File: src/rtl/mem_access_ctrl.sv
// rtl/mem_access_ctrl.sv - MEM-stage controller: stack pointer, data-memory req/ack, MEM/WB register
// Optional stack bounds checking is enabled by defining SP_BOUNDS_CHECK_EN.
module mem_access_ctrl #(
    parameter logic [31:0] SP_INIT  = 32'h0000_FFFC,
    parameter logic [31:0] SP_LIMIT = 32'h0000_F000
) (
    input  logic        clk,
    input  logic        rst,
    input  logic [31:0] alu_out,
    input  logic [31:0] wr_data,
    input  logic [3:0]  reg_dst,
    input  logic [31:0] pc_plus4,
    input  logic        reg_wr,
    input  logic        wb_sel,
    input  logic        mem_addr_sel,
    input  logic        mem_wr,
    input  logic [1:0]  sp_select,
    output logic        dm_req,
    output logic        dm_we,
    output logic [31:0] dm_addr,
    output logic [31:0] dm_wdata,
    input  logic [31:0] dm_rdata,
    input  logic        dm_ack,
    output logic        stall_out,
    output logic [31:0] sp_out,
    output logic [31:0] wb_data,
    output logic [3:0]  wb_reg_dst,
    output logic [31:0] wb_pc_plus4,
    output logic        wb_reg_wr,
    output logic        sp_fault
);

    typedef enum logic {IDLE, ACCESS} state_t;

    state_t      state;
    logic [31:0] sp;
    logic [31:0] addr_sel;
    logic [31:0] sp_next;
    logic        access;
    logic        fault;
    logic        go;
    logic        is_load;
    logic        complete;

    always_comb begin
        access = mem_wr | wb_sel | (mem_addr_sel & (sp_select != 2'b00));
        is_load = wb_sel & ~mem_wr;

        if (!mem_addr_sel)
            addr_sel = alu_out;
        else if (sp_select == 2'b01)
            addr_sel = sp - 32'd4;
        else
            addr_sel = sp;

        case (sp_select)
            2'b01:   sp_next = sp - 32'd4;
            2'b10:   sp_next = sp + 32'd4;
            default: sp_next = sp;
        endcase
    end

`ifdef SP_BOUNDS_CHECK_EN
    // A faulting stack op is resolved in IDLE without ever touching memory.
    assign fault = (state == IDLE) &&
                   (((sp_select == 2'b01) && (sp == SP_LIMIT)) ||
                    ((sp_select == 2'b10) && (sp == SP_INIT)));

    always_ff @(posedge clk) begin
        if (rst)
            sp_fault <= 1'b0;
        else if (fault)
            sp_fault <= 1'b1;
    end
`else
    wire unused_sp_limit = ^SP_LIMIT;
    assign fault    = 1'b0;
    assign sp_fault = 1'b0;
`endif

    assign go        = access & ~fault;
    assign complete  = ((state == IDLE) && !go) || ((state == ACCESS) && dm_ack);
    assign stall_out = !rst && (((state == IDLE) && go) || ((state == ACCESS) && !dm_ack));
    assign sp_out    = sp;

    always_ff @(posedge clk) begin
        if (rst) begin
            state       <= IDLE;
            dm_req      <= 1'b0;
            dm_we       <= 1'b0;
            dm_addr     <= 32'd0;
            dm_wdata    <= 32'd0;
            wb_data     <= 32'd0;
            wb_reg_dst  <= 4'd0;
            wb_pc_plus4 <= 32'd0;
            wb_reg_wr   <= 1'b0;
            sp          <= SP_INIT;
        end else begin
            case (state)
                IDLE: begin
                    if (go) begin
                        dm_req   <= 1'b1;
                        dm_we    <= mem_wr;
                        dm_addr  <= addr_sel;
                        dm_wdata <= wr_data;
                        state    <= ACCESS;
                    end
                end
                ACCESS: begin
                    if (dm_ack) begin
                        dm_req <= 1'b0;
                        state  <= IDLE;
                    end
                end
                default: state <= IDLE;
            endcase

            // EX/MEM inputs are frozen by the stall, so they are still valid here.
            if (complete) begin
                wb_data     <= ((state == ACCESS) && is_load) ? dm_rdata : alu_out;
                wb_reg_dst  <= reg_dst;
                wb_pc_plus4 <= pc_plus4;
                wb_reg_wr   <= reg_wr & ~fault;
                if (!fault)
                    sp <= sp_next;
            end
        end
    end

endmodule

File: config.mk
export PLATFORM = ihp-sg13g2
export DESIGN_NAME = mem_access_ctrl
export DESIGN_NICKNAME = d
export VERILOG_FILES = /design/src/rtl/mem_access_ctrl.sv
export SDC_FILE = /design/constraint.sdc
export NUM_CORES = 1
export LEC_CHECK = 0
export BUFFER_PORTS_ARGS = -buffer_cell sg13g2_buf_2
export CAP_MARGIN = 10
export CORE_AREA = 18 18 176 257
export DETAILED_ROUTE_END_ITERATION = 10
export DIE_AREA = 0 0 194 275
export PLACE_DENSITY_LB_ADDON = 0.05
export RECOVER_POWER = 50
export SYNTH_ARGS = -nofsm -noshare
export SYNTH_HDL_FRONTEND = slang
export SYNTH_SLANG_ARGS = --single-unit
export TNS_END_PERCENT = 5
File: constraint.sdc
create_clock -name clk -period 1.7 [get_ports clk]
set_input_delay 0.34 -clock clk [delete_from_list [all_inputs] [get_ports clk]]
set_output_delay 0.34 -clock clk [all_outputs]
set_load 0.01 [all_outputs]
## Word-level counts from Yosys, hierarchy flattened

Index checks and enable logic that the tools add are counted.

| word-level totals | value |
|---|---|
| flip-flop bits (word level) | 168 |
| latch bits | 0 |
| memory bits (writable) | 0 |
| ROM bits | 0 |
| memories | 0 |

| operators by class | value |
|---|---|
| add/subtract/negate cells | 2 |
| multiply operators | 0 |
| div/mod/pow operators | 0 |
| $lt $le $gt $ge | 0 |
| eq/ne operators | 4 |
| shift-type cells | 0 |
| mux-type cells | 10 |
| bitwise logic cells | 6 |
| reductions and logical operators | 16 |

Operators with widths:

| cell | count |
|---|---|
| $mux 32 | 3 |
| $pmux 32 s2 | 1 |
| $add 32x3->32 const B | 1 |
| $sub 32x3->32 const B | 1 |
| $logic_and 1x1->1 | 6 |
| $reduce_and 2->1 | 3 |
| $mux 1 | 4 |
| $ne 2x2->1 const B | 2 |
| $pmux 1 s2 | 2 |
| $reduce_bool 2->1 | 2 |
| $logic_not 1->1 | 3 |
| $and 1x1->1 | 2 |
| $eq 2x1->1 const B | 1 |
| $eq 2x2->1 const B | 1 |
| $logic_or 1x1->1 | 2 |
| $not 1->1 | 2 |
| $or 1x1->1 | 2 |

## Logic depth before layout (Yosys ltp)

Gate-level depths: netlist of run 1.

| logic depth | value |
|---|---|
| depth after elaboration | 7 |
| depth in mapped cells | 10 |
| gate-level depth less buffers | 6 |

## Least setup slack after synthesis of run 1

OpenSTA, ideal clock, no wires.

| timing | value |
|---|---|
| path kind | input to output |
| from | in mem_addr_sel |
| to | out stall_out |
| arrival time | 1.153 ns |
| setup slack | 0.207 ns |
| stages | 8 |
| path buffers | 4 |
| cells stage by stage | buf_1 -> o21ai_1 -> a21o_1 -> buf_1 -> and2_1 -> buf_1 -> buf_1 -> nor2_1 |

| between the ends | value |
|---|---|
| cells in the longest elaborated chain, start to end | 5 |

RTL lines:

| item | RTL line | source |
|---|---|---|
| start: declaration | 15 | `input logic mem_addr_sel,` |
| $and 1x1->1 | 46 | `access = mem_wr \| wb_sel \| (mem_addr_sel & (sp_select != 2'b00));` |
| $or 1x1->1 | 46 |  |
| $logic_and 1x1->1 | 83 | `assign stall_out = !rst && (((state == IDLE) && go) \|\| ((state == ACCESS) && !dm_ack));` |
| $logic_or 1x1->1 | 83 |  |
| $logic_and 1x1->1 | 83 |  |
| end: declaration | 24 | `output logic stall_out,` |

Every way passes these cells.

## Worst setup path after layout of run 1

| timing | value |
|---|---|
| from | reg sp[2] (netlist: sp_out[2]) |
| to | reg dm_addr[28] |

| between the ends | value |
|---|---|
| cells in the longest elaborated chain, start to end | 3 |

RTL lines:

| item | RTL line | source |
|---|---|---|
| start: declaration | 36 | `logic [31:0] sp;` |
| start signal: assignment | 125 | `sp <= sp_next;` |
| $sub 32x3->32 | 52 | `addr_sel = sp - 32'd4;` |
| $mux 32 | 51 | `else if (sp_select == 2'b01)` |
| $mux 32 | 49 | `if (!mem_addr_sel)` |
| end signal: assignment | 104 | `dm_addr <= addr_sel;` |
| end: declaration | 20 | `output logic [31:0] dm_addr,` |

Every way passes these cells.
A chain may end at the register's enable or synchronous reset.

==> results by group, run 1 <==
Logic synthesis
  – Largest area contributor in the netlist: dfrbpq_1
  – Mapped Cells: 1050
  – Sequential share of the synthesized area: 49.3%
  – Synth top area share: 49.3%
  – Synth unique cells: 36
  – Flops & latches, synth: about 170
  – Top-count cell post-synth: nand2_1
  – Synth top area cells: dfrbpq_1 49%, nand2_1 7.9%, a21oi_1 6.7%
  – Ys Warns: 1
  – Syn Area/Cell: 15.7 µm²
  – Ys flop type: dfrbpq_1
  – Mapped Area: 16500 µm²
  – Commonest cells post-synth: 180 x nand2_1, 166 x dfrbpq_1, 121 x a21oi_1

Timing
  – Tmin final: between 1.5 and 2 ns
  – Max_slew headroom: 84.8%
  – Setup TNS: 0 ns
  – Pins over their fanout limit: 1
  – Final Max Tran Viols: 0
  – Fin crit share: 93.2%
  – WHS: 0.134 ns
  – FMAX: 631 MHz
  – Final setup viols: 0
  – Count of final hold-check violations: 0
  – Setup Skew: 0.00771 ns
  – Slew @ Worst Pin: between 0.3 and 0.4 ns
  – RSZ-0062 raised after global routing: false

Critical path
  – CP dominant cell by count: buf_1
  – Reg2Reg Depth: 8
  – CP Class: reg -> reg
  – Critical path startpoint category: flop
  – CP cell instances: nor4_2 -> buf_1 -> nand4_1 -> buf_1 -> nor3_1 -> nand2_1 -> xnor2_1 -> a221oi_1
  – Critical Path RT: 1.92 ns
  – FF-to-FF Start: sp_out[2]
  – Crit path DAT: 1.81 ns
  – R2r endpoint: dm_addr[28]
  – Worst path slowest cell: nor4_2
  – Worst R2R Setup Slack: 0.12 ns
  – CP max stage delay: 0.24 ns
  – Worst Setup SP: sp_out[2]
  – Element type at the critical path end: flop
  – Max FO, Critical Path: 6

Clocking
  – Clk Latency, worst-skew pair: 0.38 ns
  – Cts bufs inserted: between 40 and 50
  – H-tree lvl count: 5
  – TritonCTS clock tree: built
  – Clock buffer depth: 3
  – Root Driver: buf_8
  – CTS sink count: 166
  – Clock slew at reported path FFs: 0.03 ns

Global routing
  – Number of antenna violations at the first check in global routing: 0
  – Vias in the first global route: 9204
  – Largest net degree at the start of global routing: 17
  – Gr usage total: 10.9%
  – Global-route wire length before repair: 66.0 mm
  – Global route overflow: 0

Floorplanning
  – Initial Util: between 40 and 50%
  – Chip Width: 194 µm
  – Die area: 53400 µm²
  – IO Pins: just over 300
  – Row count: 62
  – Chip height: 275 µm
  – Total core area: 36900 µm²
  – Tapcells: 0

Power and ir drop
  – Internal: 8.91 mW
  – Lkg Pwr: 1020 nW
  – Sw Pwr: 2.17 mW
  – Seq pwr share: 51.5%
  – Worst VDD drop: 9240 µV
  – Clock share of power: 37.1%
  – Power per cell area: 502 nW/µm²
  – Comb power frac: 11.3%
  – Sw Ratio: 19.6%

Worst hold path
  – Hold WC Path Type: in -> reg
  – Hold_sp: pc_plus4[31]
  – Hold Crit Endpoint: wb_pc_plus4[31]
  – Hold depth: 3

Final layout
  – Share of cells above drive strength 1: 15.2%
  – Area Growth Syn to Fin: 33.8%
  – Ant. Diodes: 0
  – Layout net count: 1762

Drt
  – Router iterations before antenna repair: 5
  – Total number of vias: ~9000
  – Final WL: 44.4 mm
  – # DRC: 0
  – Initial DRC count: 610
  – Final ANT Viol Nets: 0
  – WL/cell: 27.3 µm
  – Avg Vias per Cell: 5.51

Placement
  – Dpl hpwl: 37.0 mm
  – GP Congestion: slightly below 0.5
  – Port buffer count: between 300 and 400

Outcome
  – Status: complete, but fails checks
  – Violated checks: fanout limit

Job
  – Max Cap Viol: 0
per-stage QoR:
stage / area, µm² / worst slack [ns] / power [mW] / instances / util [%]
3_5_place_dp: 20800 / 0.0154 / 7.06 / 1569 / 56.4
5_1_grt: 22100 / 0.00841 / 11.5 / 1625 / 59.8
3_3_place_gp: 20800 / 0.0391 / 7.05 / 1569 / 56.4
4_1_cts: 22300 / 0.00848 / 11.2 / 1625 / 60.6
6_report: 22100 / 0.116 / 11.1 / 1625 / 59.8
2_1_floorplan: 17700 / 0.207 / 6.42 / 1217 / -
kinds of logic (layout without fill, tap and decap cells):
family	count (synthesis)	after routing	share of synthesized area (%)
AO/OA/AOI/OAI	184	184	10.9
XOR/XNOR	46	46	4.05
buffers and inverters	131	539	6.47
flip-flops	166	166	49.3
multiplexers	36	36	4.08
other	2	169	0.0880
AND/OR/NAND/NOR	485	485	25.1
power by group through the flow:
stage	clock network [mW]	registers, mW	logic [mW]
4_1_cts	4.17	5.72	1.31
3_5_place_dp	0	5.76	1.31
6_report	4.12	5.71	1.26
3_3_place_gp	0	5.75	1.30
2_1_floorplan	0	5.79	0.627
5_1_grt	4.37	5.73	1.40
per-layer routing:
metal	part of all wire [%]	vias to the layer above	wire, µm	global-route usage, %
Metal1	-	4656	-	-
Metal2	52	4030	23300	27.5
Metal3	43	272	19200	16.8
Metal4	4.3	0	1920	0.193
Metal5	0	-	0	0
layout make-up:
cell class | count | area [µm²]
Tie cell | 169 | 1230
Sequential cell | 166 | 8130
Fill cell | 2142 | 14800
Timing Repair Buffer | 464 | 3780
Clock inverter | 6 | 32.7
Inverter | 20 | 109
Clock buffer | 49 | 1500
Multi-Input combinational cell | 751 | 7290
state kept, by name, summed over array words and instances (netlist names):
register,flops
wb_reg_wr,1
wb_reg_dst,4
sp_out,30
dm_wdata,32
dm_addr,32
dm_we,1
dm_req,1
state,1
wb_pc_plus4,32
wb_data,32
worst max path at each step:
stage	slack (ns)	end
2_1_floorplan	0.21	stall_out
3_5_place_dp	0.02	wb_pc_plus4[27]
3_3_place_gp	0.04	wb_pc_plus4[29]
4_1_cts	0.008	stall_out
5_1_grt	0.008	sp_out[28]
6_report	0.12	dm_addr[28]
cells in the final DEF (no fill, tap or decap), types with 33 or more instances in the layout:
master / instances
buf_1: 281
buf_8: 37
xnor2_1: 33
nor3_1: 62
mux2_1: 35
buf_2: 175
o21ai_1: 34
a21oi_1: 121
nand2_1: 180
dfrbpq_1: 166
nor2_1: 111
tiehi: 166
worst max-delay path: cells and delay by family (launching register included):
family | cells | cell delay, ns
and+or+nand+nor | 4 | 0.62
buffers and inverters | 2 | 0.33
DFF | 1 | 0.19
AOI/OAI and AO/OA | 1 | 0.16
xor gates and xnor gates | 1 | 0.13
timing repair:
action | 4_1_cts | 5_1_grt
hold endpoints to repair | 0 | 0
setup endpoints to repair | 1 | 2
resized for setup | 0 | 4
hold buffers | 0 | 0
setup buffers | 1 | 0
Power figures use the tool's default switching activity.
==> inputs of run 2 (changes only) <==
- clock period: 1.7 -> 1.95 ns (I/O delays scaled with it)
==> run 2 against run 1 <==
- highest routed layer unchanged
- global-route usage down 0.24 points
- flip-flop and latch count unchanged
- the flow still finishes with violations (fanout limit)
- largest cell class unchanged
- count of clock-buffer cells in the layout unchanged
- register-to-register slack better by 0.06 ns
- setup slack better by 0.065 ns
- maximum frequency down 10%
- die area unchanged
- cell area down 1.3%
==> results by group, run 2 (synthesis gave the netlist of run 1 again) <==
Outcome
  – Status: complete, but fails checks
  – Violated checks: fanout limit

Clocking
  – H-tree lvl count: 5
  – Clock slew at reported path FFs: approximately 0.030 ns
  – Cts bufs inserted: 49
  – Hold_buf cts: 0
  – Root Driver: buf_8
  – CTS sink count: 166
  – Post-CTS setup buffer count: 0
  – TritonCTS clock tree: built
  – Clk Latency, worst-skew pair: approximately 0.38 ns
  – Cts repair resizes: 0
  – Clock buffer depth: 3

Final layout
  – Area Growth Syn to Fin: 32.1%
  – Final core occ: 59.0%
  – Commonest non-fill, non-tap cell in the layout: buf_1
  – Layout net count: 1739
  – Filler cell count: ~2100
  – Commonest non-fill, non-tap cells in the layout: 279 x buf_1, 180 x nand2_1, 166 x dfrbpq_1, 166 x tiehi, 161 x buf_2
  – Ant. Diodes: 0
  – Share of cells above drive strength 1: 13.9%

Global routing
  – Global-route wire length before repair: approximately 64 mm
  – Global route overflow: 0
  – Vias in the first global route: 8971
  – Gr usage total: 10.7%
  – Number of antenna violations at the first check in global routing: 0
  – Largest net degree at the start of global routing: 17

Critical path
  – Crit path DAT: slightly above 2 ns
  – Critical Path RT: ~2.2 ns
  – Element type at the critical path end: flop
  – CP Class: reg -> reg
  – Worst path slowest cell: dfrbpq_1
  – FF-to-FF Start: sp_out[2]
  – CP dominant cell by count: buf_1
  – Worst Setup SP: sp_out[2]
  – Critical path startpoint category: flop
  – CP cell instances: buf_1 -> nand4_1 -> buf_1 -> nor4_2 -> buf_1 -> nand2_2 -> a221oi_1 -> xnor2_1 -> nor2_1
  – Max FO, Critical Path: 8
  – CP max stage delay: between 0.2 and 0.3 ns

Timing
  – Fin crit share: 90.8%
  – Slew @ Worst Pin: 0.382 ns
  – FMAX: 565 MHz
  – Setup TNS: 0 ns
  – Final Max Tran Viols: 0
  – Setup Skew: 0.00531 ns
  – Count of final hold-check violations: 0
  – RSZ-0062 raised after global routing: false
  – Pins over their fanout limit: 1
  – Tmin final: approximately 1.8 ns
  – Max_slew headroom: 84.8%
  – Final setup viols: 0

Floorplanning
  – Initial Util: between 40% and 50%
  – Total core area: 36900 µm²
  – Tapcells: 0
  – Chip Width: 194 µm
  – IO Pins: 310
  – Row count: 62
  – Chip height: around 280 µm
  – Die area: between 50000 and 60000 µm²

Drt
  – Total number of vias: 8790
  – Metal4 wire length: 1.68 mm
  – # DRC: 0
  – Metal3 Routed Length: 19.1 mm
  – Final ANT Viol Nets: 0
  – WL/cell: 27.3 µm
  – Router iterations before antenna repair: 4
  – Final WL: approximately 44 mm
  – Wl on Metal2: 23.0 mm
  – Initial DRC count: 548
  – Avg Vias per Cell: 5.49

Placement
  – GP Congestion: around 0.49
  – Dpl hpwl: 36.5 mm
  – Port buffer count: 306

Worst hold path
  – Hold_sp: dm_ack
  – Hold WC Path Type: in -> reg

Power and ir drop
  – Lkg Pwr: 1040 nW
  – Power per cell area: between 400 and 500 nW/µm²
  – Worst VDD drop: ~24000 µV

Job
  – Max Cap Viol: 0
run 2: cell count changes in the layout (fill, tap and decap cells not counted), sizes merged:
cell  before  now
buf      513  490
run 2: area by class of cell:
class / count / area [µm²] / area share (%)
tie cells: 169 / 1230 / 5.63
multi-input cells: 751 / 7280 / 33.4
repair buffers: 441 / 3500 / 16.1
flip-flops and latches: 166 / 8130 / 37.3
inverters: 20 / 109 / 0.500
clock inverters: 6 / 32.7 / 0.150
clock buffers: 49 / 1500 / 6.91
run 2: worst max-delay path, delay by kind of cell (launching register included):
family / cells / cell delay (ns)
AND/OR/NAND/NOR: 4 / 0.44
XOR/XNOR: 1 / 0.14
buffers and inverters: 3 / 0.61
flip-flops: 1 / 0.25
AO/OA/AOI/OAI: 1 / 0.22
run 2: where the power goes:
group | switching, mW | internal (mW) | total, mW
logic | 0.641 | 0.407 | 1.05
clock network | 1.16 | 2.44 | 3.60
registers | 0.0947 | 4.89 | 4.99
total | 1.89 | 7.74 | 9.64
run 2: metrics by stage:
stage / power (mW) / setup slack [ns] / hold WS (ns) / instances / cell area (µm²)
after floorplan: 5.60 / 0.357 / 0.298 / 1217 / 17700
after global placement: 6.12 / 0.136 / 0.281 / 1547 / 20500
after detailed placement: 6.13 / 0.145 / 0.288 / 1547 / 20500
after CTS: 9.74 / 0.172 / 0.154 / 1602 / 22100
after global routing: 9.98 / 0.0194 / 0.145 / 1602 / 21800
final: 9.64 / 0.180 / 0.181 / 1602 / 21800
run 2: path summary, 6_finish.rpt:
path	slack [ns]	depth (start not counted)	end
max	0.18	9	sp_out[20]
min	0.18	2	dm_req
max reg2reg	0.18	9	sp_out[20]
min reg2reg	0.29	2	wb_pc_plus4[29]
run 2: routing by layer:
layer	up-vias	GRT usage, %	part of all wire, %
Metal2	4008	26.7	53
Metal5	-	0	0
Metal4	0	0.321	3.8
Metal3	168	16.5	44
Metal1	4614	-	-
==> inputs of run 3 (changes only) <==
- CORE_AREA: 18 18 176 257 -> 18 18 211 214
- CTS_BUF_LIST: default -> sg13g2_buf_4
- DIE_AREA: 0 0 194 275 -> 0 0 229 232
==> run 3 against run 2 <==
- the run still ends with fanout limit unresolved
- cell count about the same
- worst hold slack got worse by 0.021 ns
- largest cell class unchanged
- cell area decreased by 3.3%
- die area decreased by 0.42%
- global-route usage increased by 0.39 points
- sequential power is essentially flat
- via count up 0.66%
- count of clock-buffer cells in the layout unchanged
==> results by group, run 3 (synthesis gave the netlist of run 1 again) <==
Global routing
  – Global-route wire length before repair: 67.2 mm
  – Vias in the first global route: 9381
  – Global route overflow: 0
  – Largest net degree at the start of global routing: 17
  – Number of antenna violations at the first check in global routing: 0
  – Gr usage total: 11.1%

Clocking
  – Cts repair resizes: 0
  – Post-CTS setup buffer count: 0
  – CTS sink count: between 150 and 200
  – Hold_buf cts: 0
  – TritonCTS clock tree: built
  – H-tree lvl count: 5
  – Clk Latency, worst-skew pair: 0.39 ns
  – Clock buffer depth: 3
  – Cts bufs inserted: 49
  – Clock slew at reported path FFs: 0.04 ns
  – Root Driver: buf_4

Final layout
  – Finished Layout Cells: around 1600
  – Share of cells above drive strength 1: 14.9%
  – Commonest non-fill, non-tap cells in the layout: 264 x buf_1, 180 x nand2_1, 173 x buf_2
  – Final core occ: between 50 and 60%
  – Finished Cell Area: 21100 µm²
  – Filler cell count: between 2000 and 2500
  – Area Growth Syn to Fin: 27.7%
  – Commonest non-fill, non-tap cell in the layout: buf_1
  – Layout net count: 1740
  – Ant. Diodes: 0

Floorplanning
  – IO Pins: between 300 and 400
  – Total core area: 37100 µm²
  – Row count: 51
  – Initial Util: 44.4%
  – Chip height: between 200 and 250 µm
  – Tapcells: 0
  – Chip Width: 229 µm
  – Die area: 53100 µm²

Critical path
  – Crit path DAT: between 1.5 and 2 ns
  – Worst Setup SP: sp_out[11]
  – Worst path slowest cell: nand4_1
  – CP Class: reg -> reg
  – Max FO, Critical Path: 7
  – FF-to-FF Start: sp_out[11]
  – Reg2Reg Depth: 6
  – Worst Path Buf+Inv: 0
  – Element type at the critical path end: flop
  – Critical path startpoint category: flop
  – CP dominant cell by count: nand4_1
  – CP delay by family, top: simple AND/OR/NAND/NOR gates
  – CP cell instances: nand4_1 -> nor3_2 -> nand4_1 -> nor3_1 -> a22oi_1 -> mux2_1
  – Worst R2R Setup Slack: 0.23 ns
  – Critical Path RT: roughly 2.2 ns
  – CP max stage delay: 0.33 ns
  – R2r endpoint: sp_out[28]

Power and ir drop
  – Lkg Pwr: ~1100 nW
  – Power per cell area: 373 nW/µm²
  – Worst VDD drop: 9060 µV

Placement
  – Port buffer count: 306
  – DP Worst Slack: around 0.17 ns
  – Placed cell area: between 20000 and 25000 µm²
  – Dpl hpwl: 37.2 mm
  – Cell total after placement: 1548
  – GP Congestion: 0.543

Timing
  – Setup Skew: 0.0150 ns
  – Max_slew headroom: 86.0%
  – Final setup viols: 0
  – Setup TNS: 0 ns
  – FMAX: 581 MHz
  – Slew @ Worst Pin: between 0.3 and 0.4 ns
  – Count of final hold-check violations: 0
  – Pins over their fanout limit: 1
  – Final WS setup: 0.230 ns
  – RSZ-0062 raised after global routing: false
  – Tmin final: ~1.7 ns
  – Fin crit share: 88.2%
  – Final Max Tran Viols: 0

Drt
  – Router iterations before antenna repair: 4
  – WL/cell: 28.1 µm
  – Final ANT Viol Nets: 0
  – Total number of vias: 8848
  – Initial DRC count: roughly 370
  – Avg Vias per Cell: 5.52
  – Metal3 Routed Length: 22.4 mm
  – Wl on Metal2: 21.7 mm
  – # DRC: 0
  – Final WL: 45.1 mm
  – Metal4 wire length: 889 µm

Outcome
  – Status: complete, but fails checks
  – Violated checks: fanout limit

Worst hold path
  – Hold WC Path Type: in -> reg
  – Hold Crit Endpoint: dm_req
  – Hold depth: 2
  – Hold_sp: dm_ack

Job
  – Max Cap Viol: 0
[run 3: cell count changes in the layout (fill, tap and decap cells not counted)]
cell    delta
buf_4     +51
buf_8     -31
buf_16    -16
buf_1     -15
buf_2     +12
[run 3: report_power, final]
group / switching, mW / internal [mW]
Combinational: 0.658 / 0.420
Clock: 0.873 / 0.928
Sequential: 0.0964 / 4.87
Total: 1.63 / 6.22
[run 3: worst max-delay path by stage]
stage,depth (start not counted),to
finish,6,sp_out[28]
global route,6,sp_out[28]
CTS,4,stall_out
detailed placement,8,wb_pc_plus4[22]
global placement,8,wb_pc_plus4[20]
floorplan,8,stall_out
[run 3: area by class of cell]
| type | count | area (µm²) | share of cell area (%) |
|---|---|---|---|
| Sequential cell | 166 | 8130 | 38.6 |
| Clock inverter | 6 | 32.7 | 0.155 |
| Multi-Input combinational cell | 751 | 7280 | 34.5 |
| Tie cell | 169 | 1230 | 5.82 |
| Inverter | 20 | 109 | 0.517 |
| Clock buffer | 49 | 711 | 3.38 |
| Timing Repair Buffer | 442 | 3580 | 17.0 |
[run 3: metal layers]
layer	vias to the layer above	GRT usage (%)	share of wire [%]
Metal5	-	0	0.22
Metal4	7	0	2.0
Metal3	152	19.7	50
Metal2	4093	24.9	48
Metal1	4596	-	-
[run 3: per-stage QoR]
step	hold WS, ns	power (mW)
finish	0.160	7.85
CTS	0.128	7.94
global placement	0.281	6.14
detailed placement	0.289	6.15
floorplan	0.298	5.60
global route	0.101	8.18
